<file path="src/rtl/alu_sequencer.sv">
// ---------------------------------------------------------------------------
// alu_sequencer
//
// Multi-cycle controller that runs one 8-bit arithmetic/logic operation
// through a 4-bit nibble-serial ALU core. Each operation has four steps:
//   OP1  : latch operand A from the data bus into the ALU operand-1 register
//   OP2L : operand B on the bus, low nibble computed, half-carry/parity kept
//   HIGH : high nibble computed with the chained carry/parity, flags loaded
//   WB   : result driven back onto the bus (except CP), done pulses
//
// Ports
//   clk, reset            rising-edge clock, synchronous active-high reset
//   start, op, cf_prev    request; op and carry latched when start is accepted
//   busy, done            handshake to the instruction timing logic
//   drive_op_a/_b         requester must place operand A / B on the bus
//   alu_*  (outputs)      ALU bus enables, mux selects and core function
//   alu_*  (inputs)       ALU status: carry, parity, zero, sign, overflow
//   flags                 registered Z80 flags {S,Z,0,H,0,PV,N,C}
//   dbg_state             current FSM state, for observation only
//
// Handshake: start is sampled only in IDLE or WB. A sampled start is
// accepted and the operation runs in the following four cycles; start in any
// other state is dropped, nothing is queued. done is high for exactly the WB
// cycle, and flags are valid from that cycle until the next HIGH completes.
// ---------------------------------------------------------------------------
module alu_sequencer (
  input  logic       clk,
  input  logic       reset,
  input  logic       start,
  input  logic [2:0] op,
  input  logic       cf_prev,
  output logic       busy,
  output logic       done,
  output logic       drive_op_a,
  output logic       drive_op_b,
  output logic       alu_shift_oe,
  output logic       alu_op1_sel_bus,
  output logic       alu_op2_sel_bus,
  output logic       alu_res_oe,
  output logic       alu_oe,
  output logic       alu_sel_op2_high,
  output logic       alu_sel_op2_neg,
  output logic       alu_op_low,
  output logic       alu_core_cf_in,
  output logic       alu_core_R,
  output logic       alu_core_S,
  output logic       alu_core_V,
  output logic       alu_parity_in,
  input  logic       alu_core_cf_out,
  input  logic       alu_parity_out,
  input  logic       alu_zero,
  input  logic       alu_sf_out,
  input  logic       alu_vf_out,
  output logic [7:0] flags,
  output logic [2:0] dbg_state
);

  localparam logic [2:0] ST_IDLE = 3'd0;
  localparam logic [2:0] ST_OP1  = 3'd1;
  localparam logic [2:0] ST_OP2L = 3'd2;
  localparam logic [2:0] ST_HIGH = 3'd3;
  localparam logic [2:0] ST_WB   = 3'd4;

  localparam logic [2:0] OP_ADD = 3'd0;
  localparam logic [2:0] OP_ADC = 3'd1;
  localparam logic [2:0] OP_SUB = 3'd2;
  localparam logic [2:0] OP_SBC = 3'd3;
  localparam logic [2:0] OP_AND = 3'd4;
  localparam logic [2:0] OP_XOR = 3'd5;
  localparam logic [2:0] OP_OR  = 3'd6;
  localparam logic [2:0] OP_CP  = 3'd7;

  logic [2:0] state_q, state_d;
  logic [2:0] op_q, op_d;
  logic       cf_q, cf_d;
  logic       hc_q, hc_d;
  logic       par_q, par_d;
  logic       zl_q, zl_d;
  logic [7:0] flags_q, flags_d;

  logic       accept;
  logic       is_sub;
  logic       is_logic;
  logic       lo_cin;
  logic [2:0] rsv;
  logic       h_new, c_new, pv_new;

  // Back-to-back operations: a start seen in WB goes straight to OP1.
  assign accept = start && (state_q == ST_IDLE || state_q == ST_WB);

  assign is_sub   = (op_q == OP_SUB) || (op_q == OP_SBC) || (op_q == OP_CP);
  assign is_logic = (op_q == OP_AND) || (op_q == OP_XOR) || (op_q == OP_OR);

  // Low-nibble carry-in. Subtraction is A + ~B + 1, so a borrow-in is an
  // inverted carry-in.
  always_comb begin
    lo_cin = 1'b0;
    case (op_q)
      OP_ADC:  lo_cin = cf_q;
      OP_SUB:  lo_cin = 1'b1;
      OP_SBC:  lo_cin = ~cf_q;
      OP_CP:   lo_cin = 1'b1;
      default: lo_cin = 1'b0;
    endcase
  end

  // Core function select {R,S,V}.
  always_comb begin
    rsv = 3'b000;
    case (op_q)
      OP_AND:  rsv = 3'b100;
      OP_OR:   rsv = 3'b110;
      OP_XOR:  rsv = 3'b011;
      default: rsv = 3'b000;
    endcase
  end

  always_comb begin
    state_d = state_q;
    case (state_q)
      ST_IDLE: state_d = accept ? ST_OP1 : ST_IDLE;
      ST_OP1:  state_d = ST_OP2L;
      ST_OP2L: state_d = ST_HIGH;
      ST_HIGH: state_d = ST_WB;
      ST_WB:   state_d = accept ? ST_OP1 : ST_IDLE;
      default: state_d = ST_IDLE;
    endcase
  end

  // Flag sources at the end of HIGH. The carry chain runs with inverted
  // borrow for subtraction, so H and C are inverted back for SUB/SBC/CP.
  always_comb begin
    h_new  = 1'b0;
    c_new  = 1'b0;
    pv_new = alu_vf_out;
    if (is_logic) begin
      h_new  = (op_q == OP_AND);
      c_new  = 1'b0;
      pv_new = alu_parity_out;
    end else if (is_sub) begin
      h_new  = ~hc_q;
      c_new  = ~alu_core_cf_out;
    end else begin
      h_new  = hc_q;
      c_new  = alu_core_cf_out;
    end
  end

  always_comb begin
    op_d    = op_q;
    cf_d    = cf_q;
    hc_d    = hc_q;
    par_d   = par_q;
    zl_d    = zl_q;
    flags_d = flags_q;
    if (accept) begin
      op_d = op;
      cf_d = cf_prev;
    end
    if (state_q == ST_OP2L) begin
      hc_d  = alu_core_cf_out;
      par_d = alu_parity_out;
      zl_d  = alu_zero;
    end
    if (state_q == ST_HIGH) begin
      flags_d = {alu_sf_out, zl_q & alu_zero, 1'b0, h_new, 1'b0, pv_new,
                 is_sub, c_new};
    end
  end

  always_ff @(posedge clk) begin
    if (reset) begin
      state_q <= ST_IDLE;
      op_q    <= 3'd0;
      cf_q    <= 1'b0;
      hc_q    <= 1'b0;
      par_q   <= 1'b0;
      zl_q    <= 1'b0;
      flags_q <= 8'h00;
    end else begin
      state_q <= state_d;
      op_q    <= op_d;
      cf_q    <= cf_d;
      hc_q    <= hc_d;
      par_q   <= par_d;
      zl_q    <= zl_d;
      flags_q <= flags_d;
    end
  end

  // All controls decode from the registered state only; IDLE drives nothing.
  always_comb begin
    drive_op_a       = 1'b0;
    drive_op_b       = 1'b0;
    alu_shift_oe     = 1'b0;
    alu_op1_sel_bus  = 1'b0;
    alu_op2_sel_bus  = 1'b0;
    alu_res_oe       = 1'b0;
    alu_oe           = 1'b0;
    alu_sel_op2_high = 1'b0;
    alu_sel_op2_neg  = 1'b0;
    alu_op_low       = 1'b0;
    alu_core_cf_in   = 1'b0;
    alu_core_R       = 1'b0;
    alu_core_S       = 1'b0;
    alu_core_V       = 1'b0;
    alu_parity_in    = 1'b0;
    done             = 1'b0;
    case (state_q)
      ST_OP1: begin
        alu_shift_oe    = 1'b1;
        alu_op1_sel_bus = 1'b1;
        drive_op_a      = 1'b1;
      end
      ST_OP2L: begin
        alu_shift_oe    = 1'b1;
        alu_op2_sel_bus = 1'b1;
        drive_op_b      = 1'b1;
        alu_op_low      = 1'b1;
        alu_sel_op2_neg = is_sub;
        alu_core_cf_in  = lo_cin;
        {alu_core_R, alu_core_S, alu_core_V} = rsv;
      end
      ST_HIGH: begin
        alu_sel_op2_high = 1'b1;
        alu_sel_op2_neg  = is_sub;
        alu_core_cf_in   = hc_q;
        alu_parity_in    = par_q;
        {alu_core_R, alu_core_S, alu_core_V} = rsv;
      end
      ST_WB: begin
        done = 1'b1;
        // CP only compares: flags update but the result is never written.
        alu_res_oe = (op_q != OP_CP);
        alu_oe     = (op_q != OP_CP);
      end
      default: ;
    endcase
  end

  assign busy      = (state_q != ST_IDLE);
  assign flags     = flags_q;
  assign dbg_state = state_q;

endmodule

</file>
<file path="config.mk">
export PLATFORM = ihp-sg13g2
export DESIGN_NAME = alu_sequencer
export DESIGN_NICKNAME = d
export VERILOG_FILES = /design/src/rtl/alu_sequencer.sv
export SDC_FILE = /design/constraint.sdc
export NUM_CORES = 1
export LEC_CHECK = 0
export BUFFER_PORTS_ARGS = -buffer_cell sg13g2_buf_2
export CELL_PAD_IN_SITES_DETAIL_PLACEMENT = 0
export CELL_PAD_IN_SITES_GLOBAL_PLACEMENT = 1
export CORE_MARGIN = 24
export CORE_UTILIZATION = 34
export CTS_CLUSTER_DIAMETER = 50
export DETAILED_ROUTE_END_ITERATION = 16
export PLACE_DENSITY_LB_ADDON = 0.2
export SLEW_MARGIN = 0
export SYNTH_ARGS = -nofsm -noshare
export SYNTH_HDL_FRONTEND = slang
export SYNTH_SLANG_ARGS = --single-unit
</file>
<file path="constraint.sdc">
create_clock -name clk -period 0.8 [get_ports clk]
set_input_delay 0.08 -clock clk [delete_from_list [all_inputs] [get_ports clk]]
set_output_delay 0.08 -clock clk [all_outputs]
set_load 0.01 [all_outputs]
</file>
==> results of run 1 <==
[metal layers]
layer / vias up / track usage [%]
Metal5: - / 0
Metal3: 14 / 7.244
Metal4: 0 / 0
Metal1: 559 / -
Metal2: 444 / 10.78
[critical path, cell delays in order, from the launching register on]
cell	delay (ns)
dfrbpq_2	0.20
buf_8	0.08
nand2b_2	0.12
nor2_2	0.10
or2_1	0.09
buf_2	0.08
[worst paths after layout]
path | slack, ns | depth (start not counted) | end
min reg2reg | 0.30 | 2 | flags[7]
max reg2reg | -0.10 | 6 | flags[0]
min | 0.07 | 3 | flags[7]
max | -0.13 | 5 | alu_shift_oe
[timing repair]
action / in CTS / in global routing
setup buffers: 13 / 12
gates cloned: 0 / 0
endpoints found under the setup margin: 19 / 34
resized for setup: 33 / 20
pin swaps: 14 / 16
endpoints found under the hold margin: 0 / 0
[final cells by class]
class | instances | area, µm² | share of cell area [%]
Sequential cell | 16 | 794.7 | 28.59
Inverter | 8 | 48.99 | 1.762
Tie cell | 18 | 130.6 | 4.700
Timing Repair Buffer | 77 | 914.5 | 32.90
Multi-Input combinational cell | 78 | 796.5 | 28.66
Clock buffer | 8 | 94.35 | 3.394
[logic make-up after synthesis]
family / after synthesis
compound gates: 30
xor+xnor: 3
buf+inv: 21
flops: 16
other cells: 2
simple gates: 45
[report_power, final]
| group | total (mW) | switching (mW) | internal [mW] |
|---|---|---|---|
| Sequential | 1.19 | 0.0306 | 1.16 |
| Clock | 0.481 | 0.209 | 0.271 |
| Combinational | 0.647 | 0.280 | 0.367 |
[cells in the final DEF, fill, tap and decap left out, types with 4 or more instances in the layout]
| cell | n |
|---|---|
| buf_2 | 43 |
| buf_1 | 20 |
| buf_8 | 17 |
| tiehi | 16 |
| a21oi_1 | 14 |
| dfrbpq_1 | 10 |
| o21ai_1 | 9 |
| nand3_1 | 8 |
| inv_1 | 7 |
| dfrbpq_2 | 6 |
| nand2_1 | 5 |
| buf_4 | 5 |
| nor2b_1 | 4 |
[stage by stage]
step | worst slack [ns] | setup TNS (ns) | util, % | cell area (µm²)
after CTS | -0.1755 | -2.321 | 54.06 | 2631
final | -0.1297 | -1.781 | 57.12 | 2780
after detailed placement | 0.005567 | 0 | 45.71 | 2224
after global placement | 0.01310 | 0 | 45.71 | 2224
after floorplan | 0.03840 | 0 | - | 1872
after global routing | -0.1902 | -3.347 | 57.12 | 2780
[state kept, by name (all words and copies together), names as in the netlist]
| signal | cells |
|---|---|
| hc_q | 1 |
| par_q | 1 |
| cf_q | 1 |
| zl_q | 1 |
| flags | 6 |
| dbg_state | 3 |
| op_q | 3 |
==> impl_metrics.tcl, run 1 <==
set metrics [dict create \
    outcome "complete, but fails checks" \
    violations "negative setup slack" \
    dieWidth_um 119.8 \
    first_iter_violations 58 \
    drv_fanout 0 \
    finalCriticalPeriod_ns 0.9297 \
    grt_pass1_vias 1088 \
    skew_ns 0.006685 \
    grt_use_total_pct 4.407 \
    numCtsBuffers 5 \
    leakage_nw 150.9 \
    fin_ws_ns -0.1297 \
    fin_crit_sh_pct 116.2 \
    io_buffers 37 \
    yosysSeqAreaShare_pct 44.77 \
    synth_xor_xnor_area_share_pct 2.487 \
    area_growth_pct 58.76 \
    synth_comb_area_leader "simple AND/OR/NAND/NOR gates" \
    max_freq_mhz 1076 \
    yosys_most_used_dff "dfrbpq_1" \
    synth_common_cells "16 x a21oi_1, 16 x dfrbpq_1, 9 x o21ai_1" \
    p_total_mw 2.319 \
    avgSynthCellArea_um2 14.96 \
    route.detailed.drc 0 \
    root_buffer "buf_4" \
    wl_mm 4.487 \
    grt_max_degree 9 \
    cp-start-kind "flop" \
    synth_compound_area_share_pct 16.68 \
    synth_cell_types 30 \
    synthCells 117 \
    drv_slew 0 \
    setup_viol 25 \
    yosysWarnings 1 \
    dp.cells 177 \
    num_io_pins 40 \
    crit_fanout 4 \
    vias 1017 \
    crit_path_start "dbg_state[2]" \
    synth_seq_cells 16 \
    critical_path_arrival_ns 0.85 \
    cts_tree "done" \
    hold_start "alu_sf_out" \
    fp.dieH_um 119.8 \
    powerDensity_nw_per_um2 834.3 \
    wl_per_cell_um 21.89 \
    maxCapViolCount 0 \
    core_um2 4866 \
    synth_area_leaders "dfrbpq_1 45%, a21oi_1 8.3%, o21ai_1 4.7%" \
    synth-simple-area-share_pct 23.52 \
    route.metal4.wl_um 90 \
    htreeDepth 2 \
    tapCellCount 0 \
    clock_path_buffers 2 \
    drive_gt1_share_pct 40.98 \
    nets 216 \
    n_fill_cell 280 \
    initial_core_util_pct 35.98 \
    synth_mux_area_share_pct 0 \
    dpl.hpwl_mm 3.358 \
    synth.cell_area_um2 1751 \
    grt_setup_unrepaired "true" \
    fin_worst_hold_slack_ns 0.06546 \
    clock_latency_ns 0.19 \
    globalplace.congestion 0.5617 \
    finalHoldViolCount 0 \
    wl_metal2_mm 2.480 \
    worstMarginPinSlew_ns 0.1318 \
    antenna_found_initial 0 \
    yosys.area.top_type "dfrbpq_1" \
    reg2reg_from "dbg_state[2]" \
    die-area_um2 14340 \
    routed-wl-metal3_mm 1.916 \
    antenna_cells 0 \
    grt_pass1_wl_mm 6.861 \
    ant_nets 0 \
    post-synth-top-area-fraction_pct 44.77 \
    grt_overflow 0 \
    cp_data_required_time_ns 0.72 \
    hold_class "primary input to flop" \
    top_layer "Metal4" \
    instances_no_fill 205 \
    viasPerCell 4.961 \
    peakVddDrop_v 0.007694 \
    max_slew_margin_pct 94.75 \
    cp-end-kind "output pin" \
    worstSetupPathType "flop to output pin" \
    drt_pass1_iterations 4 \
    cts_hold_buf 0 \
    path_clk_slew_ns 0.04 \
    rows 18 \
    cts.sinks 16 \
]
Note: power is estimated with default switching activity, not from simulation.
==> run 2: changes to the inputs <==
--- a/config.mk
+++ b/config.mk
@@ -13,6 +13,7 @@
 export CTS_CLUSTER_DIAMETER = 50
 export DETAILED_ROUTE_END_ITERATION = 16
 export PLACE_DENSITY_LB_ADDON = 0.2
+export SKIP_CTS_REPAIR_TIMING = 1
 export SLEW_MARGIN = 0
 export SYNTH_ARGS = -nofsm -noshare
 export SYNTH_HDL_FRONTEND = slang
==> constraint.sdc (replaced) <==
create_clock -name clk -period 0.8 [get_ports clk]
set_input_delay 0 -clock clk [delete_from_list [all_inputs] [get_ports clk]]
set_output_delay 0 -clock clk [all_outputs]
set_load 0.01 [all_outputs]
==> run 2 against run 1 <==
  * Largest cell class is now multi-input gates
  * Non-clock buffer count grew 1
  * Total power shrank 5.5%
  * Clock power shrank 1%
  * Highest routed layer unchanged
  * The flow finishes with violations (negative hold slack, negative setup slack)
  * Maximum frequency shrank 1.5%
  * Die area is the same
==> impl_metrics.tcl, run 2 (same netlist as run 1, synthesis figures left out) <==
set metrics [dict create \
    setup_viol 21 \
    cp_data_required_time_ns 0.80 \
    globalplace.congestion 0.5686 \
    nets 217 \
    grt_max_degree 9 \
    grt_setup_unrepaired "true" \
    outcome "complete, but fails checks" \
    die-area_um2 14340 \
    wl_mm 4.390 \
    finalHoldViolCount 1 \
    route.detailed.drc 0 \
    fp.dieH_um 119.8 \
    skew_ns 0.001300 \
    cpPeakStageDelay_ns 0.21 \
    io_buffers 37 \
    dpl.hpwl_mm 3.324 \
    numCtsBuffers 5 \
    n_fill_cell 300 \
    fin_worst_hold_slack_ns -0.001371 \
    first_iter_violations 32 \
    htreeDepth 2 \
    cp-start-kind "flop" \
    peakVddDrop_v 0.006177 \
    finalCriticalPeriod_ns 0.9437 \
    antenna_cells 0 \
    powerDensity_nw_per_um2 827.0 \
    fin_ws_ns -0.1437 \
    grt_overflow 0 \
    grt_use_total_pct 4.133 \
    grt_pass1_vias 986 \
    drive_gt1_share_pct 36.41 \
    max_freq_mhz 1060 \
    slowest_stage "dfrbpq_2" \
    cts_tree "done" \
    critical_path_arrival_ns 0.94 \
    critPathTopFamily "buffers and inverters" \
    hold_class "primary input to flop" \
    antenna_found_initial 0 \
    wl_per_cell_um 21.31 \
    worstSetupPathType "flop to output pin" \
    worstMarginPinSlew_ns 0.1462 \
    root_buffer "buf_4" \
    viasPerCell 4.874 \
    drt_pass1_iterations 4 \
    wl_metal2_mm 2.536 \
    violations "negative hold slack, negative setup slack" \
    final_cell_mix "43 x buf_2, 28 x buf_1, 16 x tiehi, 13 x a21oi_1, 10 x dfrbpq_1" \
    cp-end-kind "output pin" \
    tapCellCount 0 \
    clock_latency_ns 0.19 \
    drv_slew 0 \
    rows 18 \
    clock_path_buffers 2 \
    crit_chain "nor2b_2 -> buf_8 -> o21ai_1 -> a21oi_1 -> buf_2" \
    initial_core_util_pct 35.98 \
    rrSetupSlack_ns -0.09 \
    postLayoutCellArea_um2 2649 \
    dpl-instance-area_um2 2185 \
    largest_reg_flops 6 \
    num_io_pins 40 \
    p_total_mw 2.191 \
    ant_nets 0 \
    routed-wl-metal3_mm 1.827 \
    grt_pass1_wl_mm 6.264 \
    area_growth_pct 51.30 \
    dieWidth_um 119.8 \
    leakage_nw 151.4 \
    maxCapViolCount 0 \
    drv_fanout 0 \
    path_buf_inv 2 \
    top_layer "Metal4" \
    final_common_cell "buf_2" \
    core_um2 4866 \
    max_slew_margin_pct 94.17 \
    route.metal4.wl_um 26 \
    cts.sinks 16 \
    vias 1004 \
    path_clk_slew_ns 0.04 \
    fin_crit_sh_pct 118.0 \
    crit_fanout 6 \
]
## run 2: power by group
group	switching, mW	total [mW]	internal, mW
Combinational	0.261	0.523	0.263
Sequential	0.0320	1.19	1.16
Clock	0.203	0.474	0.271
Total	0.496	2.19	1.69
## run 2: final cells by class
type / count / area [µm²] / share of cell area (%)
Inverter: 8 / 58.06 / 2.192
Clock buffer: 8 / 94.35 / 3.562
Timing Repair Buffer: 78 / 769.3 / 29.04
Multi-Input combinational cell: 78 / 802.0 / 30.27
Sequential cell: 16 / 794.7 / 30.00
Tie cell: 18 / 130.6 / 4.932
## run 2: worst reg2reg max path: cells and delay by family (launching register included)
kind                   cells  stage delay, ns
AOI/OAI and AO/OA          1            0.13
buffers and inverters      3            0.29
DFF                        1            0.20
and+or+nand+nor            1            0.12
## run 2: metal layers
| metal | up-vias | global-route usage [%] |
|---|---|---|
| Metal3 | 8 | 6.839 |
| Metal1 | 568 | - |
| Metal4 | 0 | 0 |
| Metal5 | - | 0 |
| Metal2 | 428 | 10.05 |
## run 2: final timing paths
kind | start | to | cells after the start
worst min-delay path | cf_prev | cf_q | 3
worst max-delay path | dbg_state[1] | alu_core_cf_in | 5
worst max register to register | dbg_state[2] | flags[4] | 5
worst min register to register | flags[2] | flags[2] | 2
## run 2: metrics by stage
step	TNS, ns	setup WS, ns	instances	util (%)
after global placement	-0.007811	-0.007811	175	44.89
after detailed placement	-0.03833	-0.01359	175	44.89
after floorplan	0	0.03977	133	-
final	-1.232	-0.1437	206	54.44
after global routing	-2.808	-0.2213	206	54.44
after CTS	-2.629	-0.2396	183	46.83
